`src/rtl/hamming_74_stream_encoder.sv`:
```
// Streaming Hamming(7,4) encoder: byte in, two registered codewords out, one nibble per cycle.
// Codeword is valid one edge after its load; output register holds under backpressure, in_ready stalls with it.
module hamming_74_stream_encoder #(
   parameter int CNT_W     = 16,
   parameter bit LSB_FIRST = 1'b1
) (
   input  logic             clk,
   input  logic             rst_n,
   input  logic             in_valid,
   output logic             in_ready,
   input  logic [7:0]       in_byte,
   output logic             out_valid,
   input  logic             out_ready,
   output logic [7:1]       out_code,
   output logic             out_fault,
   input  logic             fault_arm,
   input  logic [2:0]       fault_pos,
   output logic [CNT_W-1:0] cw_count
);

   localparam logic [1:0] ST_EMPTY  = 2'd0;
   localparam logic [1:0] ST_FIRST  = 2'd1;
   localparam logic [1:0] ST_SECOND = 2'd2;

   function automatic logic [7:1] encode(input logic [3:0] d);
      logic [7:1] c;
      c[3] = d[0];
      c[5] = d[1];
      c[6] = d[2];
      c[7] = d[3];
      c[1] = c[3] ^ c[5] ^ c[7];
      c[2] = c[3] ^ c[6] ^ c[7];
      c[4] = c[5] ^ c[6] ^ c[7];
      return c;
   endfunction

   logic [1:0]       state_q,   state_d;
   logic [7:0]       byte_q,    byte_d;
   logic             out_valid_q, out_valid_d;
   logic [7:1]       out_code_q,  out_code_d;
   logic             out_fault_q, out_fault_d;
   logic             pend_q,    pend_d;
   logic [2:0]       fpos_q,    fpos_d;
   logic [CNT_W-1:0] cnt_q,     cnt_d;

   logic             load;
   logic             accept;
   logic             arm_hit;
   logic             do_flip;
   logic [2:0]       flip_pos;
   logic [3:0]       nibble;
   logic [7:1]       flip_mask;

   always_comb begin
      load     = (state_q != ST_EMPTY) & (~out_valid_q | out_ready);
      in_ready = (state_q == ST_EMPTY) | ((state_q == ST_SECOND) & load);
      accept   = in_valid & in_ready;
      arm_hit  = fault_arm & (fault_pos != 3'd0);

      // A same-cycle arm takes priority over an older pending position
      do_flip  = arm_hit | pend_q;
      flip_pos = arm_hit ? fault_pos : fpos_q;
      for (int i = 1; i <= 7; i++) begin
         flip_mask[i] = do_flip & (flip_pos == 3'(i));
      end

      if ((state_q == ST_FIRST) == LSB_FIRST) begin
         nibble = byte_q[3:0];
      end else begin
         nibble = byte_q[7:4];
      end

      state_d = state_q;
      unique case (state_q)
         ST_EMPTY:  if (accept) state_d = ST_FIRST;
         ST_FIRST:  if (load)   state_d = ST_SECOND;
         ST_SECOND: if (load)   state_d = accept ? ST_FIRST : ST_EMPTY;
         default:               state_d = ST_EMPTY;
      endcase

      byte_d = accept ? in_byte : byte_q;

      out_valid_d = out_valid_q;
      out_code_d  = out_code_q;
      out_fault_d = out_fault_q;
      if (load) begin
         out_valid_d = 1'b1;
         out_code_d  = encode(nibble) ^ flip_mask;
         out_fault_d = do_flip;
      end else if (out_valid_q & out_ready) begin
         out_valid_d = 1'b0;
      end

      pend_d = load ? 1'b0 : (pend_q | arm_hit);
      fpos_d = arm_hit ? fault_pos : fpos_q;

      cnt_d = (out_valid_q & out_ready) ? cnt_q + CNT_W'(1) : cnt_q;
   end

   always_ff @(posedge clk or negedge rst_n) begin
      if (!rst_n) begin
         state_q     <= ST_EMPTY;
         byte_q      <= '0;
         out_valid_q <= 1'b0;
         out_code_q  <= '0;
         out_fault_q <= 1'b0;
         pend_q      <= 1'b0;
         fpos_q      <= '0;
         cnt_q       <= '0;
      end else begin
         state_q     <= state_d;
         byte_q      <= byte_d;
         out_valid_q <= out_valid_d;
         out_code_q  <= out_code_d;
         out_fault_q <= out_fault_d;
         pend_q      <= pend_d;
         fpos_q      <= fpos_d;
         cnt_q       <= cnt_d;
      end
   end

   assign out_valid = out_valid_q;
   assign out_code  = out_code_q;
   assign out_fault = out_fault_q;
   assign cw_count  = cnt_q;

endmodule

```
`config.mk`:
```
export PLATFORM = asap7
export DESIGN_NAME = hamming_74_stream_encoder
export DESIGN_NICKNAME = d
export VERILOG_FILES = /design/src/rtl/hamming_74_stream_encoder.sv
export SDC_FILE = /design/constraint.sdc
export NUM_CORES = 1
export LEC_CHECK = 0
export ABC_AREA = 1
export ABC_CLOCK_PERIOD_IN_PS = 450
export BUFFER_PORTS_ARGS = -buffer_cell BUFx2_ASAP7_75t_R
export CAP_MARGIN = 15
export CORE_ASPECT_RATIO = 0.9
export CORE_MARGIN = 3
export CORE_UTILIZATION = 26
export CORNER = WC
export CTS_BUF_LIST = BUFx8_ASAP7_75t_R
export CTS_CLUSTER_DIAMETER = 30
export DETAILED_ROUTE_END_ITERATION = 7
export PLACE_DENSITY = 0.43
export SLEW_MARGIN = 40
export SYNTH_ARGS = -nofsm -noshare
export SYNTH_HDL_FRONTEND = slang
export SYNTH_SLANG_ARGS = --single-unit
```
`constraint.sdc`:
```
# times in ps, capacitances in fF
create_clock -name clk -period 450 [get_ports clk]
set_input_delay 22.5 -clock clk [delete_from_list [all_inputs] [get_ports clk]]
set_output_delay 22.5 -clock clk [all_outputs]
set_load 5 [all_outputs]
```
==> results of run 1 <==
==> stage by stage <==
stage / cell area, µm² / total power (µW) / util / setup slack, ps / instances
after global placement: 43.8 / 506 / 0.326 / 27.3 / 432
after CTS: 45.7 / 572 / 0.341 / 23.2 / 450
final: 45.8 / 563 / 0.341 / 25.0 / 451
after detailed placement: 43.8 / 505 / 0.326 / 24.7 / 432
after floorplan: 38.0 / 438 / - / 13.8 / 305
after global routing: 45.8 / 594 / 0.341 / 3.05 / 451
==> worst max path at each step <==
stage | start | endpoint | slack, ps | cells past startpoint
after CTS | state_q[0] | out_code[4] | 23 | 9
after detailed placement | state_q[0] | out_code[4] | 25 | 9
after global routing | state_q[0] | out_code[4] | 3 | 9
after global placement | state_q[0] | out_code[4] | 27 | 8
after floorplan | out_valid | cw_count[9] | 14 | 8
final | state_q[1] | out_code[4] | 25 | 9
==> timing repair <==
item / CTS / global route
endpoints found under the hold margin: 40 / 2
endpoints found under the setup margin: 0 / 0
hold buffers: 10 / 1
==> cell families (layout without fill, tap and decap cells) <==
group,count (synthesis),in the layout,synth area share
and+or+nand+nor,101,101,0.265
AOI/OAI and AO/OA,64,64,0.190
buffers and inverters,45,111,0.0625
DFF,39,39,0.406
xor gates and xnor gates,17,17,0.0749
other,1,39,0.00120
==> per-layer routing <==
metal | wire [µm] | part of all wire | GRT usage
M2 | 319 | 0.44 | 0.0639
M3 | 299 | 0.41 | 0.0475
M4 | 64 | 0.088 | 0.0144
M5 | 47 | 0.064 | 0.0152
M6 | 0 | 0 | 0
M7 | 0 | 0 | 0
==> placed cells by master, fill, tap and decap left out <==
master	netlist	final
TIEHIx1	1	39
OR3x1	1	1
AOI22x1	1	1
AOI21x1	11	11
INVx1	35	35
NOR2x1	40	40
INVx2	4	5
AO21x2	1	1
NAND2x2	3	3
AND3x1	6	6
AND2x2	11	11
XOR2x2	17	17
AND2x4	1	1
INVx3	2	3
OAI21x1	31	31
NAND2x1	31	31
BUFx3	0	3
OA21x2	1	1
BUFx2	3	59
AO21x1	19	19
NOR2x2	1	1
BUFx8	0	6
NAND3x1	7	7
DFFASRHQNx1	39	39
==> critical path: stages (launching register included) <==
cell	delay (ps)
DFFASRHQNx1	112
INVx2	32
BUFx2	46
OAI21x1	24
OAI21x1	37
NOR2x1	53
OAI21x1	25
AOI21x1	21
NOR2x1	22
OAI21x1	19
==> cell type report <==
class | instances | share of cell area
clock buffer | 6 | 0.0229
clock inverter | 2 | 0.00287
inverter | 41 | 0.0417
multi-input combinational | 182 | 0.421
sequential | 39 | 0.323
tap | 80 | 0.0510
tie | 39 | 0.0373
timing repair buffer | 62 | 0.0997
==> sequential cells by signal, indices dropped and copies added (netlist names) <==
| register | count |
|---|---|
| fpos_q | 3 |
| state_q | 2 |
| cw_count | 16 |
| pend_q | 1 |
| out_code | 7 |
| out_valid | 1 |
| byte_q | 8 |
| out_fault | 1 |
==> power by group through the flow <==
stage	clock network, µW	registers, µW	logic (µW)
floorplan	0	158	280
global placement	0	163	343
detailed placement	0	163	342
CTS	66.2	162	344
global route	69.3	164	361
finish	63.8	161	338
==> results.ini, run 1 <==
[timing]
finalHoldViolations=0
worst_slew_pin_slew_ps=162
period_minus_slack_ps=425
fin_crit_sh=0.945
setup_tns_ps=0
finalSetupViolCount=0
finalClockSkew_ps=3.87
fmaxAchievable_ghz=2.35
max-slew-margin-rel=0.492
slew_violations=0
rsz0062_at_grt=no
hold_slack_ps=5.01

[setup_path]
r2r-start=state_q[1]
cp.required_ps=487
path_max_fanout=4
worst_r2r_endpoint=out_code[4]
regToRegSetupSlack_ps=25
endpoint_kind=register
crit_path_start_kind=register
cp.arrival_ps=462
critPathKind=reg2reg
rr_worst_depth=9

[synthesis]
synth_top_area_share=0.406
synth_area_leader_cell=DFFASRHQNx1
post-synth-top-count-cell=NOR2x1
synth.area.top_cells=DFFASRHQNx1 (41%), OAI21x1 (9.9%), NOR2x1 (9.6%), XOR2x2 (7.5%), NAND2x1 (7.5%)
yosysSeqAreaShare=0.406
syn_inst=267
synth_cell_types=23
synth.avg_cell_area_um2=0.136
synth_common_cells=NOR2x1 (40), DFFASRHQNx1 (39), INVx1 (35)
ys.flop_type=DFFASRHQNx1
async_flop_share=1.00
synth_area_um2=36.4
synth_warnings=1
ys_ff_latch=39

[global_route]
grt_pass1_vias=2312
grt_usage=0.0285
grt_max_degree=34
grt_pass1_wl_um=1170
overflow=0

[drt]
post_drt_wl_per_cell_um=1.62
drt_pre_antenna_iters=2
ant_nets=0
detail_route.iter0.violations=48
vias_per_cell=5.45
drc=0
wl_um=731
vias=2459

[cells_and_area]
insertedDiodeCount=0
regArea_um2=14.8
num-fill-cells=683
multi_input_area_um2=19.3
final_net_count=386
drive_above_1_share=0.299
area_growth_syn_to_layout_pct=25.8

[die]
fp.dieW_um=18.5
core_area_um2=134
io_pins=42
initial_core_util=0.271
die_area_um2=318
num_rows=40
die_height_um=17.2

[power]
leakage_uw=0.416
p_comb_frac=0.600
seq_power_share=0.286
p_clk_frac=0.113
switchingPower_uw=264
p_per_area_mw_per_mm2=12300
power_switching_share=0.469
ir_drop_v=0.00254
internal-power_uw=299

[cts]
cts_setup_buffers=0
clkSinkCount=39
clockBufferDepth=2
cts_resized=0
root_buffer=BUFx8
cts_buffers=5
clock_latency_ps=69
htreeDepth=2
cts.reportedPaths.clkPinSlew_ps=24
tritoncts=built

[min_path]
worst_hold_startpoint=out_ready
min_path_type=in2reg
holdPathStages=3
worst_hold_path.endpoint=cw_count[15]

[placed_design]
hpwl_um=610
gp_congestion=0.506
portBuffers=41

[status]
outcome=finished, final reports clean

[job]
cap_violations=0

(Power assumes the default switching activity.)
==> run 2, diff against run 1 <==
--- a/config.mk
+++ b/config.mk
@@ -19,3 +19,3 @@
 export PLACE_DENSITY = 0.43
-export SLEW_MARGIN = 40
+export REMOVE_ABC_BUFFERS = 1
 export SYNTH_ARGS = -nofsm -noshare
==> constraint.sdc (replaced) <==
# times in ps, capacitances in fF
create_clock -name clk -period 450 [get_ports clk]
set_input_delay 112.5 -clock clk [delete_from_list [all_inputs] [get_ports clk]]
set_output_delay 112.5 -clock clk [all_outputs]
set_load 5 [all_outputs]
==> results.ini, run 2 (synthesis gave the netlist of run 1 again) <==
[status]
outcome=finished, final reports clean  ; unchanged

[cells_and_area]
layout_common_cells=BUFx2 (60), NOR2x1 (40), DFFASRHQNx1 (39), TIEHIx1 (39), INVx1 (35)  ; was BUFx2 (59), NOR2x1 (40), DFFASRHQNx1 (39), TIEHIx1 (39), INVx1 (35)
insertedDiodeCount=0  ; unchanged
area_growth_syn_to_layout_pct=26.1  ; was 25.8%
final_common_cell=BUFx2  ; unchanged
final_net_count=387  ; was 386
largest_reg_flops=16  ; unchanged
drive_above_1_share=0.301  ; was 0.299
utilization=0.342  ; was 0.341

[drt]
post_drt_wl_per_cell_um=1.67  ; was 1.62 µm
drc=0  ; unchanged
wl_m3_um=311  ; was 299 µm
detail_route.iter0.violations=36  ; was 48
ant_nets=0  ; unchanged
vias_per_cell=5.26  ; was 5.45
wl_m4_um=56  ; was 64 µm
drt_pre_antenna_iters=3  ; was 2
wl_um=754  ; was 731 µm
wl_m2_um=335  ; was 319 µm
vias=2379  ; was 2459

[timing]
fin_crit_sh=0.965  ; was 0.945
finalClockSkew_ps=3.25  ; was 3.87 ps
period_minus_slack_ps=434  ; was 425 ps
finalHoldViolations=0  ; unchanged
max-slew-margin-rel=0.392  ; was 0.492
setup_tns_ps=0  ; unchanged
worst_slew_pin_slew_ps=195  ; was 162 ps
rsz0062_at_grt=no  ; unchanged
slew_violations=0  ; unchanged
finalSetupViolCount=0  ; unchanged
fmaxAchievable_ghz=2.30  ; was 2.35 GHz

[cts]
clock_latency_ps=69  ; about the same
htreeDepth=2  ; unchanged
root_buffer=BUFx8  ; unchanged
cts_buffers=5  ; unchanged
clkSinkCount=39  ; unchanged
cts.reportedPaths.clkPinSlew_ps=24  ; about the same
clockBufferDepth=2  ; unchanged
tritoncts=built  ; unchanged

[placed_design]
gp_congestion=0.498  ; was 0.506
portBuffers=41  ; unchanged
hpwl_um=624  ; was 610 µm

[die]
initial_core_util=0.271  ; unchanged
die_height_um=17.2  ; unchanged
fp.dieW_um=18.5  ; unchanged
num_rows=40  ; unchanged
io_pins=42  ; unchanged
core_area_um2=134  ; unchanged
die_area_um2=318  ; unchanged

[power]
p_comb_frac=0.605  ; was 0.600
ir_drop_v=0.00284  ; was 0.00254 V
internal-power_uw=301  ; was 299 µW
switchingPower_uw=266  ; was 264 µW
p_per_area_mw_per_mm2=12400  ; was 12300 mW/mm²
p_clk_frac=0.115  ; was 0.113
seq_power_share=0.280  ; was 0.286
power_switching_share=0.468  ; was 0.469
leakage_uw=0.421  ; was 0.416 µW

[job]
cap_violations=0  ; unchanged

[global_route]
grt_max_degree=40  ; was 34
grt_pass1_wl_um=1220  ; was 1170 µm
grt_pass1_vias=2276  ; was 2312
grt_usage=0.0303  ; was 0.0285
overflow=0  ; unchanged

[setup_path]
crit_chain=INVx2 > NAND2x1 > AND2x2 > BUFx2  ; was INVx2 > BUFx2 > OAI21x1 > OAI21x1 > NOR2x1 > OAI21x1 > AOI21x1 > NOR2x1 > OAI21x1
cp.required_ps=338  ; was 487 ps
critPathKind=reg2out  ; was reg2reg
crit_path_start_kind=register  ; unchanged
path_max_fanout=7  ; was 4
critPathSlowestCell=DFFASRHQNx1  ; unchanged
worst-path-buf-inv=2  ; unchanged
endpoint_kind=output pin  ; was register
cp.arrival_ps=322  ; was 462 ps
critPathTopFamily=flip-flops  ; was compound AO/OA/AOI/OAI gates
cpPeakStageDelay_ps=100  ; was 112 ps

[min_path]
min_path_type=in2reg  ; unchanged

==> run 2: changes by cell type in the layout (fill, tap and decap cells not counted), sizes merged <==
cell / before / now
BUF: 68 / 69
==> run 2: cell type report <==
class | count | area, µm²
timing repair buffer | 63 | 4.67
multi-input combinational | 182 | 19.3
clock inverter | 2 | 0.131
tap | 80 | 2.33
sequential | 39 | 14.8
inverter | 41 | 1.91
tie | 39 | 1.71
clock buffer | 6 | 1.05
fill | 729 | 88.3
==> run 2: through the flow <==
step                      cells  setup slack [ps]  power (µW)  hold slack (ps)  cell area [µm²]
after floorplan             301              1.13         434             79.3             37.7
after detailed placement    442              7.99         509             85.1             44.5
after global routing        452             0.516         599             68.6             45.9
final                       452              15.8         567             72.5             45.9
after CTS                   451            0.0703         577             69.7             45.8
after global placement      442              9.55         508             84.0             44.5
==> run 2: worst reg2reg max path, stage by stage, from the launching register on <==
cell         delay, ps
DFFASRHQNx1        100
INVx2               43
NOR2x1              46
NAND2x1             29
NAND2x1             31
NOR2x1              48
OAI21x1             24
AOI21x1             22
NOR2x1              24
OAI21x1             19
==> run 2: timing repair <==
action                     in CTS  in global routing
gates resized for setup         0                  1
hold buffers                    0                  0
setup endpoints to repair       1                  1
setup buffers                   2                  1
==> run 2: final timing paths <==
| path | slack, ps | end | start | depth (start not counted) |
|---|---|---|---|---|
| min in group asynchronous | 90 | cw_count[14] | rst_n | 2 |
| min | 73 | byte_q[4] | in_byte[4] | 2 |
| max | 16 | in_ready | state_q[1] | 4 |
| min reg2reg | 83 | out_code[5] | out_code[5] | 1 |
| max in group asynchronous | 307 | state_q[0] | rst_n | 2 |
| max reg2reg | 35 | out_code[4] | state_q[1] | 9 |
==> run 2: power by group through the flow <==
stage	logic, µW	clock network [µW]	registers, µW
2_1_floorplan	273	0	161
3_3_place_gp	345	0	163
3_5_place_dp	346	0	163
4_1_cts	349	67.9	160
5_1_grt	367	70.2	162
6_report	343	65.2	159
==> run 2: per-layer routing <==
layer  up-vias  share of wire  GRT usage
M7           -              0          0
M6           0              0          0
M5           0          0.068     0.0169
M4          32          0.074     0.0147
M3          60           0.41     0.0494
M2        1285           0.44     0.0692
M1        1002              -          -
